==> config.mk <==
export PLATFORM = asap7
export DESIGN_NAME = instruction_fetch_unit_flat
export DESIGN_NICKNAME = d
export VERILOG_FILES = /design/src/rtl/instruction_fetch_unit_if.sv /design/src/rtl/instruction_fetch_unit.sv /design/src/flat_wrapper.sv
export SDC_FILE = /design/constraint.sdc
export NUM_CORES = 1
export LEC_CHECK = 0
export BUFFER_PORTS_ARGS = -buffer_cell BUFx2_ASAP7_75t_R
export CORE_ASPECT_RATIO = 0.75
export CORE_MARGIN = 2.5
export CORE_UTILIZATION = 51
export CORNER = BC
export DETAILED_ROUTE_END_ITERATION = 8
export PLACE_DENSITY_LB_ADDON = 0.12
export SYNTH_ARGS = -nofsm -noshare
export SYNTH_HDL_FRONTEND = slang
export SYNTH_SLANG_ARGS = --single-unit
export TNS_END_PERCENT = 1
==> constraint.sdc <==
# times in ps, capacitances in fF
create_clock -name clk -period 300 [get_ports clk]
set_clock_uncertainty 20 [all_clocks]
set_input_delay 30 -clock clk [delete_from_list [all_inputs] [get_ports clk]]
set_output_delay 30 -clock clk [all_outputs]
set_load 0.5 [all_outputs]
==> src/rtl/instruction_fetch_unit_if.sv <==
// rtl/instruction_fetch_unit_if.sv - fetch-side bundle: imem port, redirect/stall controls, IF/ID outputs
interface instruction_fetch_unit_if;
    logic [15:0] imem_addr;
    logic [15:0] imem_instr;
    logic        stall;
    logic        branch_taken;
    logic [15:0] branch_target;
    logic        jump;
    logic [15:0] jump_target;
    logic [15:0] if_instr;
    logic [15:0] if_pc;
    logic [15:0] if_pc_plus2;
    logic        if_valid;
    logic        halted;

    modport master (
        output imem_addr,
        input  imem_instr,
        input  stall,
        input  branch_taken,
        input  branch_target,
        input  jump,
        input  jump_target,
        output if_instr,
        output if_pc,
        output if_pc_plus2,
        output if_valid,
        output halted
    );

    modport slave (
        input  imem_addr,
        output imem_instr,
        output stall,
        output branch_taken,
        output branch_target,
        output jump,
        output jump_target,
        input  if_instr,
        input  if_pc,
        input  if_pc_plus2,
        input  if_valid,
        input  halted
    );
endinterface

==> src/rtl/instruction_fetch_unit.sv <==
// rtl/instruction_fetch_unit.sv - PC owner and IF/ID register with stall, redirect squash and HALT
module instruction_fetch_unit #(
    parameter logic [15:0] RESET_PC    = 16'h0000,
    parameter logic [3:0]  HALT_OPCODE = 4'hF
) (
    input  logic                      clk,
    input  logic                      rst_n,
    instruction_fetch_unit_if.master  bus
);
    typedef enum logic {RUN, HALTED} state_t;

    state_t      state_q, state_d;
    logic [15:0] pc_q, pc_d;
    logic [15:0] ir_q, ir_d;
    logic [15:0] ir_pc_q, ir_pc_d;
    logic        valid_q, valid_d;

    always_ff @(posedge clk) begin
        if (!rst_n) begin
            state_q <= RUN;
            pc_q    <= RESET_PC;
            ir_q    <= 16'h0000;
            ir_pc_q <= 16'h0000;
            valid_q <= 1'b0;
        end else begin
            state_q <= state_d;
            pc_q    <= pc_d;
            ir_q    <= ir_d;
            ir_pc_q <= ir_pc_d;
            valid_q <= valid_d;
        end
    end

    always_comb begin
        state_d = state_q;
        pc_d    = pc_q;
        ir_d    = ir_q;
        ir_pc_d = ir_pc_q;
        valid_d = valid_q;
        case (state_q)
            RUN: begin
                // Redirects outrank stall so a taken branch never waits on decode.
                if (bus.branch_taken) begin
                    pc_d    = bus.branch_target & 16'hFFFE;
                    valid_d = 1'b0;
                end else if (bus.jump) begin
                    pc_d    = bus.jump_target & 16'hFFFE;
                    valid_d = 1'b0;
                end else if (!bus.stall) begin
                    ir_d    = bus.imem_instr;
                    ir_pc_d = pc_q;
                    valid_d = 1'b1;
                    if (bus.imem_instr[15:12] == HALT_OPCODE) begin
                        state_d = HALTED;
                    end else begin
                        pc_d = pc_q + 16'd2;
                    end
                end
            end
            HALTED: begin
                // HALT stays visible while decode stalls, then drains as a bubble.
                if (!bus.stall) begin
                    valid_d = 1'b0;
                end
            end
            default: begin
                state_d = RUN;
            end
        endcase
    end

    assign bus.imem_addr   = pc_q;
    assign bus.if_instr    = ir_q;
    assign bus.if_pc       = ir_pc_q;
    assign bus.if_pc_plus2 = ir_pc_q + 16'd2;
    assign bus.if_valid    = valid_q;
    assign bus.halted      = (state_q == HALTED);
endmodule

==> src/flat_wrapper.sv <==
// flat-port wrapper written by rule: the top's interface ports become plain ports
module instruction_fetch_unit_flat 
#(
    parameter logic [15:0] RESET_PC    = 16'h0000,
    parameter logic [3:0]  HALT_OPCODE = 4'hF
)
  (clk, rst_n, bus_imem_addr, bus_imem_instr, bus_stall, bus_branch_taken, bus_branch_target, bus_jump, bus_jump_target, bus_if_instr, bus_if_pc, bus_if_pc_plus2, bus_if_valid, bus_halted);
  instruction_fetch_unit_if bus_i ();
  input  logic clk;
  input  logic rst_n;
  output wire logic [$bits(bus_i.imem_addr)-1:0] bus_imem_addr;
  input wire logic [$bits(bus_i.imem_instr)-1:0] bus_imem_instr;
  input wire logic [$bits(bus_i.stall)-1:0] bus_stall;
  input wire logic [$bits(bus_i.branch_taken)-1:0] bus_branch_taken;
  input wire logic [$bits(bus_i.branch_target)-1:0] bus_branch_target;
  input wire logic [$bits(bus_i.jump)-1:0] bus_jump;
  input wire logic [$bits(bus_i.jump_target)-1:0] bus_jump_target;
  output wire logic [$bits(bus_i.if_instr)-1:0] bus_if_instr;
  output wire logic [$bits(bus_i.if_pc)-1:0] bus_if_pc;
  output wire logic [$bits(bus_i.if_pc_plus2)-1:0] bus_if_pc_plus2;
  output wire logic [$bits(bus_i.if_valid)-1:0] bus_if_valid;
  output wire logic [$bits(bus_i.halted)-1:0] bus_halted;
  assign bus_imem_addr = bus_i.imem_addr;
  assign bus_i.imem_instr = bus_imem_instr;
  assign bus_i.stall = bus_stall;
  assign bus_i.branch_taken = bus_branch_taken;
  assign bus_i.branch_target = bus_branch_target;
  assign bus_i.jump = bus_jump;
  assign bus_i.jump_target = bus_jump_target;
  assign bus_if_instr = bus_i.if_instr;
  assign bus_if_pc = bus_i.if_pc;
  assign bus_if_pc_plus2 = bus_i.if_pc_plus2;
  assign bus_if_valid = bus_i.if_valid;
  assign bus_halted = bus_i.halted;
  instruction_fetch_unit #(.RESET_PC(RESET_PC), .HALT_OPCODE(HALT_OPCODE)) u_core (.clk(clk), .rst_n(rst_n), .bus(bus_i));
endmodule
==> run_results.csv, run 1 <==
group,metric,value,unit
sta,slew_headroom,0.750,
grt,grt_max_degree,33,
yosys,synth.ff_latch_count,48,
yosys,synthAdderAreaFrac,0,
detailed_routing,wl_per_cell,2.06,um
critical_path,cp_max_fo,5,
yosys,synth_area_leaders,"DFFHQNx1 33%, OA211x2 12%, NAND2x1 11%",
detailed_routing,drc,0,
detailed_routing,totalWireLength,1150,um
yosys,synthCells,344,
sta,fin_hold_ws,2.58,ps
cts,clk_pin_slew,34,ps
sta,finalSetupViolCount,0,
status,status,"completed",
place,place_congestion,0.552,
grt,grt_pass1_wl,1750,um
cts,clkSinkCount,48,
critical_path,ff2ff_path_depth,5,
yosys,synth_comb_area_leader,"compound AO/OA/AOI/OAI gates",
sta,rsz0062_at_grt,"false",
layout,fin_util,0.707,
min_path,holdPathEnd,"u_core.bus.imem_addr[11]",
layout,drive_above_1_share,0.552,
critical_path,critPathArrivalTime,239,ps
critical_path,timing.critical_path.buf_inv,1,
layout,n_antenna_cell,0,
cts,clockBufferDepth,2,
pwr,max-vdd-ir-drop,3.70,mV
critical_path,crit_chain,"OR4x2 -> OR5x2 -> OR4x1 -> XNOR2x1 -> BUFx2",
die,die_h,12.8,um
critical_path,r2r_slack,63,ps
detailed_routing,vias,3677,
critical_path,cp.depth,5,
sta,tightest_slew,80.0,ps
yosys,ys_warn_count,1,
pwr,power.leakage,0.0348,uW
sta,finalMaxSlewViolations,0,
grt,grt_usage,0.0670,
critical_path,r2r-start,"u_core.bus.halted",
yosys,synth.distinct_cells,35,
pwr,power_density,10100,nW/um2
cts,cts_buffers,5,
detailed_routing,viasPerCell,6.61,
cts,root_buffer,"BUFx2",
detailed_routing,drt-pass1-iter-count,6,
yosys,synth-compound-area-share,0.287,
yosys,yosys.area.top_type,"DFFHQNx1",
die,die_x,15.5,um
sta,tns,0,ps
layout,syn2layout_area_growth,32.4,%
sta,fin_crit,289,ps
grt,grt_pass1_vias,3362,
yosys,synth_area,41.8,um2
flow_run,cap_violations,0,
yosys,synth-simple-area-share,0.239,
critical_path,required,250,ps
die,core_area,78.4,um2
place,io_buffers,113,
yosys,postSynthAreaPerCell,0.122,um2
sta,period_share,0.964,
grt,gr-total-overflow,0,
yosys,seq_area_frac_synth,0.335,
min_path,hold_depth,4,
die,die-area,199,um2
yosys,synth_xor_area_frac,0.0352,
cts,tritoncts,"done",
layout,finalNetCount,552,
die,placementRows,28,
detailed_routing,drt_iter0_drc,65,
die,start_util,0.534,
cts,insertion_delay,42,ps
sta,hold_viol_final,0,
critical_path,worst_setup_path_end_kind,"primary output",
detailed_routing,ant_nets,0,
min_path,hp-class,"input port to flop",
critical_path,critical_path.top_delay_family,"simple AND/OR/NAND/NOR gates",
critical_path,critical-path-max-stage-delay,49,ps
cts,h-tree-depth,2,
critical_path,cp-start-kind,"flop",
critical_path,critPathSlowestCell,"DFFHQNx1",
yosys,synth.top_cell.area_share,0.335,
place,place_hpwl,888,um
sta,fmaxAchievable,3460,MHz
critical_path,r2r-end,"u_core.bus.if_instr[2]",
min_path,hp-start,"bus_jump_target[11]",
die,pin_count,119,
critical_path,critical_path_class,"flop to primary output",
## how the worst max path moves through the flow
stage / to / start
after floorplan: bus_if_pc_plus2[15] / u_core.bus.if_pc[1]
after global placement: bus_if_pc_plus2[15] / u_core.bus.if_pc[1]
after detailed placement: bus_if_pc_plus2[15] / u_core.bus.if_pc[1]
after CTS: bus_if_pc_plus2[15] / u_core.bus.if_pc[3]
after global routing: bus_if_pc_plus2[15] / u_core.bus.if_pc[3]
final: bus_if_pc_plus2[15] / u_core.bus.if_pc[3]
## flip-flops by register name, indices dropped and copies added (netlist names)
name / flops
u_core.bus.halted: 1
u_core.bus.if_valid: 1
u_core.bus.if_pc: 15
u_core.bus.imem_addr: 15
u_core.bus.if_instr: 16
## cell usage in the layout, fill, tap and decap left out, types with 3 or more instances in the layout
| cell | synthesis | final |
|---|---|---|
| AND3x1 | 3 | 3 |
| OAI21x1 | 12 | 12 |
| OR2x2 | 6 | 6 |
| NAND2x1 | 51 | 51 |
| AO21x1 | 9 | 9 |
| AO32x1 | 3 | 3 |
| OR4x1 | 7 | 7 |
| NOR2x1 | 5 | 5 |
| AOI221x1 | 3 | 3 |
| BUFx3 | 3 | 13 |
| OA21x2 | 13 | 13 |
| OR3x1 | 15 | 14 |
| OA211x2 | 44 | 44 |
| OR5x1 | 3 | 3 |
| TIELOx1 | 1 | 3 |
| AND2x2 | 11 | 11 |
| INVx1 | 54 | 54 |
| BUFx2 | 23 | 162 |
| DFFHQNx2 | 0 | 4 |
| XNOR2x2 | 6 | 6 |
| OA31x2 | 3 | 3 |
| DFFHQNx1 | 48 | 44 |
## through the flow
| stage | power (uW) | instances | area, um2 | worst slack, ps |
|---|---|---|---|---|
| floorplan | 367 | 346 | 41.9 | 69.0 |
| global placement | 410 | 495 | 50.5 | 48.4 |
| detailed placement | 411 | 495 | 50.5 | 48.0 |
| CTS | 560 | 549 | 54.7 | 1.44 |
| global route | 577 | 556 | 55.4 | 2.75 |
| finish | 558 | 556 | 55.4 | 10.9 |
## synth_stat cells
library cell	number
OR5x2	1
NAND2x1	51
OA31x2	3
NOR2x1	5
OAI21x1	12
OA211x2	44
OR5x1	3
AOI221x1	3
AND5x1	2
OR4x2	1
AND3x1	3
OR2x2	6
XNOR2x2	6
XOR2x2	1
AO32x1	3
AO31x2	2
NOR3x1	1
AO21x1	9
OA21x2	13
AND2x2	11
OR4x1	7
DFFHQNx1	48
INVx1	54
AND4x1	2
TIELOx1	1
OA222x2	1
OA221x2	1
AOI211x1	2
BUFx3	3
BUFx2	23
AOI21x1	2
OR3x4	1
AO221x1	2
OR3x1	15
XNOR2x1	2
## final cells by class
class	count	area (um2)
clock inverter	1	0.117
tap	56	1.63
clock buffer	7	0.714
tie	3	0.131
fill	443	23.0
timing repair buffer	172	12.9
multi-input combinational	215	23.5
sequential	48	14.1
inverter	54	2.36
## power breakdown
part	switching (uW)	leakage [uW]	internal, uW	total, uW
Clock	84.4	0.000631	57.1	141
Sequential	15.9	0.00797	259	275
Combinational	60.6	0.0262	81.7	142
Total	161	0.0348	398	558
## metal layers
layer  wire length [um]  vias to the layer above  GRT usage
M7                    0                        -          0
M6                    0                        0          0
M5                   83                        0     0.0287
M4                  163                       73     0.0452
M3                  475                      262      0.115
M2                  423                     1859      0.141
M1                    -                     1483          -
## repair_timing
| item | in CTS | in global routing |
|---|---|---|
| hold buffers | 44 | 0 |
| setup endpoints to repair | 3 | 3 |
| setup buffers | 2 | 7 |
| hold endpoints to repair | 25 | 0 |
| pin swaps | 0 | 1 |
| resized for setup | 2 | 2 |
## cell families after synthesis
| group | Yosys count |
|---|---|
| other cells | 1 |
| simple gates | 109 |
| buf+inv | 80 |
| flops | 48 |
| xor+xnor | 9 |
| compound gates | 97 |
## worst reg2reg max path, delay by kind of cell (launching register included)
family          cells  stage delay (ps)
buf+inv             2               64
compound gates      1               20
simple gates        2               71
flops               1               55
Power figures use the tool's default switching activity.
==> run 2: changes to the inputs <==
RECOVER_POWER = 25   (was unset)
==> run 2 against run 1 <==
First-iteration DRC count is the same; worst setup slack is essentially flat; largest power group unchanged; non-clock buffer count is the same; highest routed layer unchanged; largest cell class unchanged; total power is essentially flat; clock power is essentially flat; utilization is essentially flat; register-to-register slack is essentially flat; global-route usage is the same.
==> run_results.csv, run 2 (synthesis results as in run 1) <==
group,metric,value,unit
sta,tightest_slew,80.0,ps
layout,finalNetCount,552,
grt,grt_pass1_wl,1750,um
layout,n_antenna_cell,0,
layout,layout_common_cells,"163 x BUFx2, 54 x INVx1, 51 x NAND2x1",
grt,grt_pass1_vias,3362,
die,die-area,199,um2
detailed_routing,drc,0,
min_path,hold_depth,4,
critical_path,r2r-start,"u_core.bus.halted",
layout,drive_above_1_share,0.552,
detailed_routing,vias,3682,
place,placed_cell_area,50.5,um2
min_path,hp-class,"input port to flop",
detailed_routing,drt_iter0_drc,65,
cts,h-tree-depth,2,
layout,final_cells,556,
die,die_h,12.8,um
cts,insertion_delay,42,ps
sta,finalMaxSlewViolations,0,
flow_run,cap_violations,0,
die,placementRows,28,
layout,syn2layout_area_growth,32.4,%
cts,tritoncts,"done",
die,pin_count,119,
layout,fin_area,55.4,um2
die,die_x,15.5,um
layout,fin_util,0.706,
layout,register_area,14.1,um2
sta,finalSetupViolCount,0,
place,io_buffers,113,
die,start_util,0.534,
critical_path,ff2ff_path_depth,5,
sta,rsz0062_at_grt,"false",
critical_path,critPathArrivalTime,239,ps
critical_path,r2r-end,"u_core.bus.if_instr[2]",
min_path,hp-start,"bus_jump_target[11]",
grt,gr-total-overflow,0,
detailed_routing,dr_wl_m4,163,um
sta,slew_headroom,0.750,
pwr,power_density,10100,nW/um2
critical_path,critical_path_class,"flop to primary output",
detailed_routing,drt-m2-wl,423,um
cts,cts_buffers,5,
sta,fin_hold_ws,2.48,ps
pwr,power.leakage,0.0348,uW
cts,root_buffer,"BUFx2",
detailed_routing,wl_m3,475,um
detailed_routing,drt-pass1-iter-count,6,
place,placed_cells,495,
min_path,holdPathEnd,"u_core.bus.imem_addr[11]",
status,status,"completed",
layout,multi_input_area,23.5,um2
cts,clk_pin_slew,34,ps
detailed_routing,ant_nets,0,
layout,final_common_cell,"BUFx2",
layout,largest_register_ffs,16,
cts,clkSinkCount,48,
detailed_routing,viasPerCell,6.62,
layout,fillers,441,
sta,fin_crit,289,ps
detailed_routing,wl_per_cell,2.06,um
sta,period_share,0.964,
sta,tns,0,ps
critical_path,worst_setup_path_end_kind,"primary output",
critical_path,cp_max_fo,5,
die,core_area,78.4,um2
pwr,max-vdd-ir-drop,3.70,mV
sta,fmaxAchievable,3460,MHz
cts,clockBufferDepth,2,
detailed_routing,totalWireLength,1150,um
critical_path,required,250,ps
grt,grt_usage,0.0670,
critical_path,r2r_slack,63,ps
grt,grt_max_degree,33,
place,place_congestion,0.552,
sta,hold_viol_final,0,
place,place_hpwl,888,um
critical_path,cp-start-kind,"flop",
==> run 2: cell count changes in the layout (fill, tap and decap cells not counted) <==
cell / previous run / this run
BUFx3: 13 / 12
BUFx2: 162 / 163
==> run 2: layout make-up <==
| type | instances | share of cell area |
|---|---|---|
| multi-input combinational | 215 | 0.424 |
| sequential | 48 | 0.254 |
| timing repair buffer | 172 | 0.232 |
| inverter | 54 | 0.0427 |
| tap | 56 | 0.0295 |
| clock buffer | 7 | 0.0129 |
| tie | 3 | 0.00237 |
| clock inverter | 1 | 0.00211 |
==> run 2: how the worst max path moves through the flow <==
| stage | startpoint | to | cells after the start |
|---|---|---|---|
| 6_report | u_core.bus.if_pc[3] | bus_if_pc_plus2[15] | 5 |
| 5_1_grt | u_core.bus.if_pc[3] | bus_if_pc_plus2[15] | 5 |
| 4_1_cts | u_core.bus.if_pc[3] | bus_if_pc_plus2[15] | 5 |
| 3_5_place_dp | u_core.bus.if_pc[1] | bus_if_pc_plus2[15] | 5 |
| 3_3_place_gp | u_core.bus.if_pc[1] | bus_if_pc_plus2[15] | 5 |
| 2_1_floorplan | u_core.bus.if_pc[1] | bus_if_pc_plus2[15] | 4 |
==> run 2: worst max-delay path, stage by stage (launching register included) <==
cell      delay, ps
DFFHQNx1         49
OR4x2            37
OR5x2            47
OR4x1            32
XNOR2x1          16
BUFx2            14
==> run 2: repair_timing <==
item,4_1_cts,5_1_grt
hold buffers,44,0
endpoints found under the hold margin,25,0
resized for setup,2,2
pin swaps,0,1
setup buffers,2,7
endpoints found under the setup margin,3,3
==> run 2: stage by stage <==
step / setup slack (ps) / power, uW
2_1_floorplan: 69.0 / 367
3_3_place_gp: 48.4 / 410
3_5_place_dp: 48.0 / 411
4_1_cts: 1.44 / 560
5_1_grt: 2.75 / 577
6_report: 10.9 / 558
==> run 2: routing by layer <==
| metal | up-vias | share of wire | GRT usage |
|---|---|---|---|
| M1 | 1483 | - | - |
| M2 | 1864 | 0.37 | 0.141 |
| M3 | 262 | 0.41 | 0.115 |
| M4 | 73 | 0.14 | 0.0452 |
| M5 | 0 | 0.072 | 0.0287 |
| M6 | 0 | 0 | 0 |
| M7 | - | 0 | 0 |
==> run 2: power by group <==
group / internal [uW] / total [uW] / switching, uW / leakage, uW
sequential: 259 / 275 / 15.9 / 0.00797
combinational: 81.6 / 142 / 60.6 / 0.0262
clock: 57.1 / 141 / 84.4 / 0.000631
==> run 3: changes to the inputs <==
CORE_MARGIN = 1   (was 2.5)
==> run 3 against run 2 <==
Sequential share of layout area grew 0.42 points; first-iteration DRC count grew 52%; utilization shrank 1.6 points; flip-flop and latch count is the same; critical path type unchanged; critical endpoint unchanged.
==> run_results.csv, run 3 (synthesis results as in run 1) <==
group,metric,value,unit
detailed_routing,wl_per_cell,1.78,um
cts,clockBufferDepth,2,
die,placementRows,28,
critical_path,required,250,ps
min_path,hp-class,"input port to flop",
grt,grt_usage,0.0949,
place,place_hpwl,710,um
detailed_routing,drc,0,
detailed_routing,vias,3627,
sta,tns,0,ps
die,start_util,0.531,
critical_path,crit_start,"u_core.bus.if_pc[6]",
pwr,max-vdd-ir-drop,3.42,mV
layout,largest_register_ffs,16,
detailed_routing,drt-pass1-iter-count,4,
layout,register_area,14.0,um2
sta,tightest_slew,116,ps
cts,clk_pin_slew,32,ps
grt,grt_pass1_vias,3420,
critical_path,critPathArrivalTime,242,ps
sta,finalMaxSlewViolations,0,
detailed_routing,drt_iter0_drc,99,
place,place_ws,47.3,ps
sta,worst_slack,8.36,ps
die,pin_count,119,
die,core_area,78.8,um2
cts,clkSinkCount,48,
grt,grt_pass1_wl,1540,um
detailed_routing,ant_nets,0,
critical_path,worst_setup_path_end_kind,"primary output",
layout,drive_above_1_share,0.539,
cts,insertion_delay,41,ps
sta,rsz0062_at_grt,"false",
cts,tritoncts,"done",
layout,finalNetCount,543,
status,status,"completed",
critical_path,r2r-start,"u_core.bus.halted",
sta,fmaxAchievable,3430,MHz
sta,slew_headroom,0.636,
layout,n_antenna_cell,0,
cts,h-tree-depth,2,
sta,hold_viol_final,0,
critical_path,critical_path_class,"flop to primary output",
layout,fillers,453,
detailed_routing,totalWireLength,972,um
layout,multi_input_area,23.5,um2
flow_run,cap_violations,0,
sta,finalSetupViolCount,0,
detailed_routing,viasPerCell,6.64,
cts,cts_buffers,5,
place,io_buffers,113,
pwr,p_total,528,uW
grt,gr-total-overflow,0,
die,die_h,9.84,um
sta,period_share,0.972,
layout,fin_util,0.690,
cts,root_buffer,"BUFx2",
sta,fin_crit,292,ps
critical_path,cp-start-kind,"flop",
critical_path,cp_max_fo,5,
layout,layout_common_cells,"159 x BUFx2, 54 x INVx1, 51 x NAND2x1",
layout,final_common_cell,"BUFx2",
pwr,power.leakage,0.0336,uW
layout,syn2layout_area_growth,30.0,%
pwr,power_density,9720,nW/um2
min_path,hp-start,"bus_stall",
die,die_x,12.5,um
die,die-area,123,um2
place,place_congestion,0.537,
grt,grt_max_degree,50,
[run 3: metrics by stage]
stage                     cells  area, um2  hold WS [ps]
after global routing        546       54.4          1.54
after CTS                   544       54.2          1.28
final                       546       54.4          1.76
after floorplan             346       41.9          18.6
after global placement      495       50.5          26.3
after detailed placement    495       50.5          26.3
[run 3: final timing paths]
path	slack, ps	depth (start not counted)	to
max reg2reg	64	5	u_core.bus.if_instr[15]
min	2	4	u_core.bus.if_valid
max	8	5	bus_if_pc_plus2[15]
min reg2reg	28	2	u_core.bus.if_valid
[run 3: worst max-delay path: stages, from the launching register on]
cell and delay, ps:
DFFHQNx1 54, OR4x1 36, OR5x2 47, OR4x1 32
XNOR2x1 16, BUFx2 14
[run 3: timing repair]
action / 4_1_cts / 5_1_grt
setup buffers: 2 / 2
endpoints found under the hold margin: 22 / 0
hold buffers: 40 / 0
resized for setup: 2 / 0
endpoints found under the setup margin: 2 / 1
[run 3: final cells by class]
class,instances,area share
timing repair buffer,163,0.223
clock buffer,6,0.00885
sequential,48,0.258
inverter,54,0.0434
clock inverter,1,0.00188
tap,56,0.0300
tie,3,0.00241
multi-input combinational,215,0.432
[run 3: where the power goes]
| group | switching, uW | total (uW) | leakage [uW] | internal, uW |
|---|---|---|---|---|
| logic | 59.5 | 140 | 0.0253 | 80.2 |
| clock network | 79.7 | 114 | 0.000386 | 33.9 |
| registers | 16.6 | 275 | 0.00789 | 259 |
| total | 156 | 528 | 0.0336 | 373 |
[run 3: metal layers]
| metal | share of wire | up-vias | wire length [um] | track usage |
|---|---|---|---|---|
| M7 | 0 | - | 0 | 0 |
| M1 | - | 1463 | - | - |
| M6 | 0 | 0 | 0 | 0 |
| M3 | 0.44 | 225 | 428 | 0.172 |
| M4 | 0.13 | 58 | 125 | 0.0415 |
| M5 | 0.049 | 0 | 48 | 0.0344 |
| M2 | 0.38 | 1881 | 370 | 0.220 |
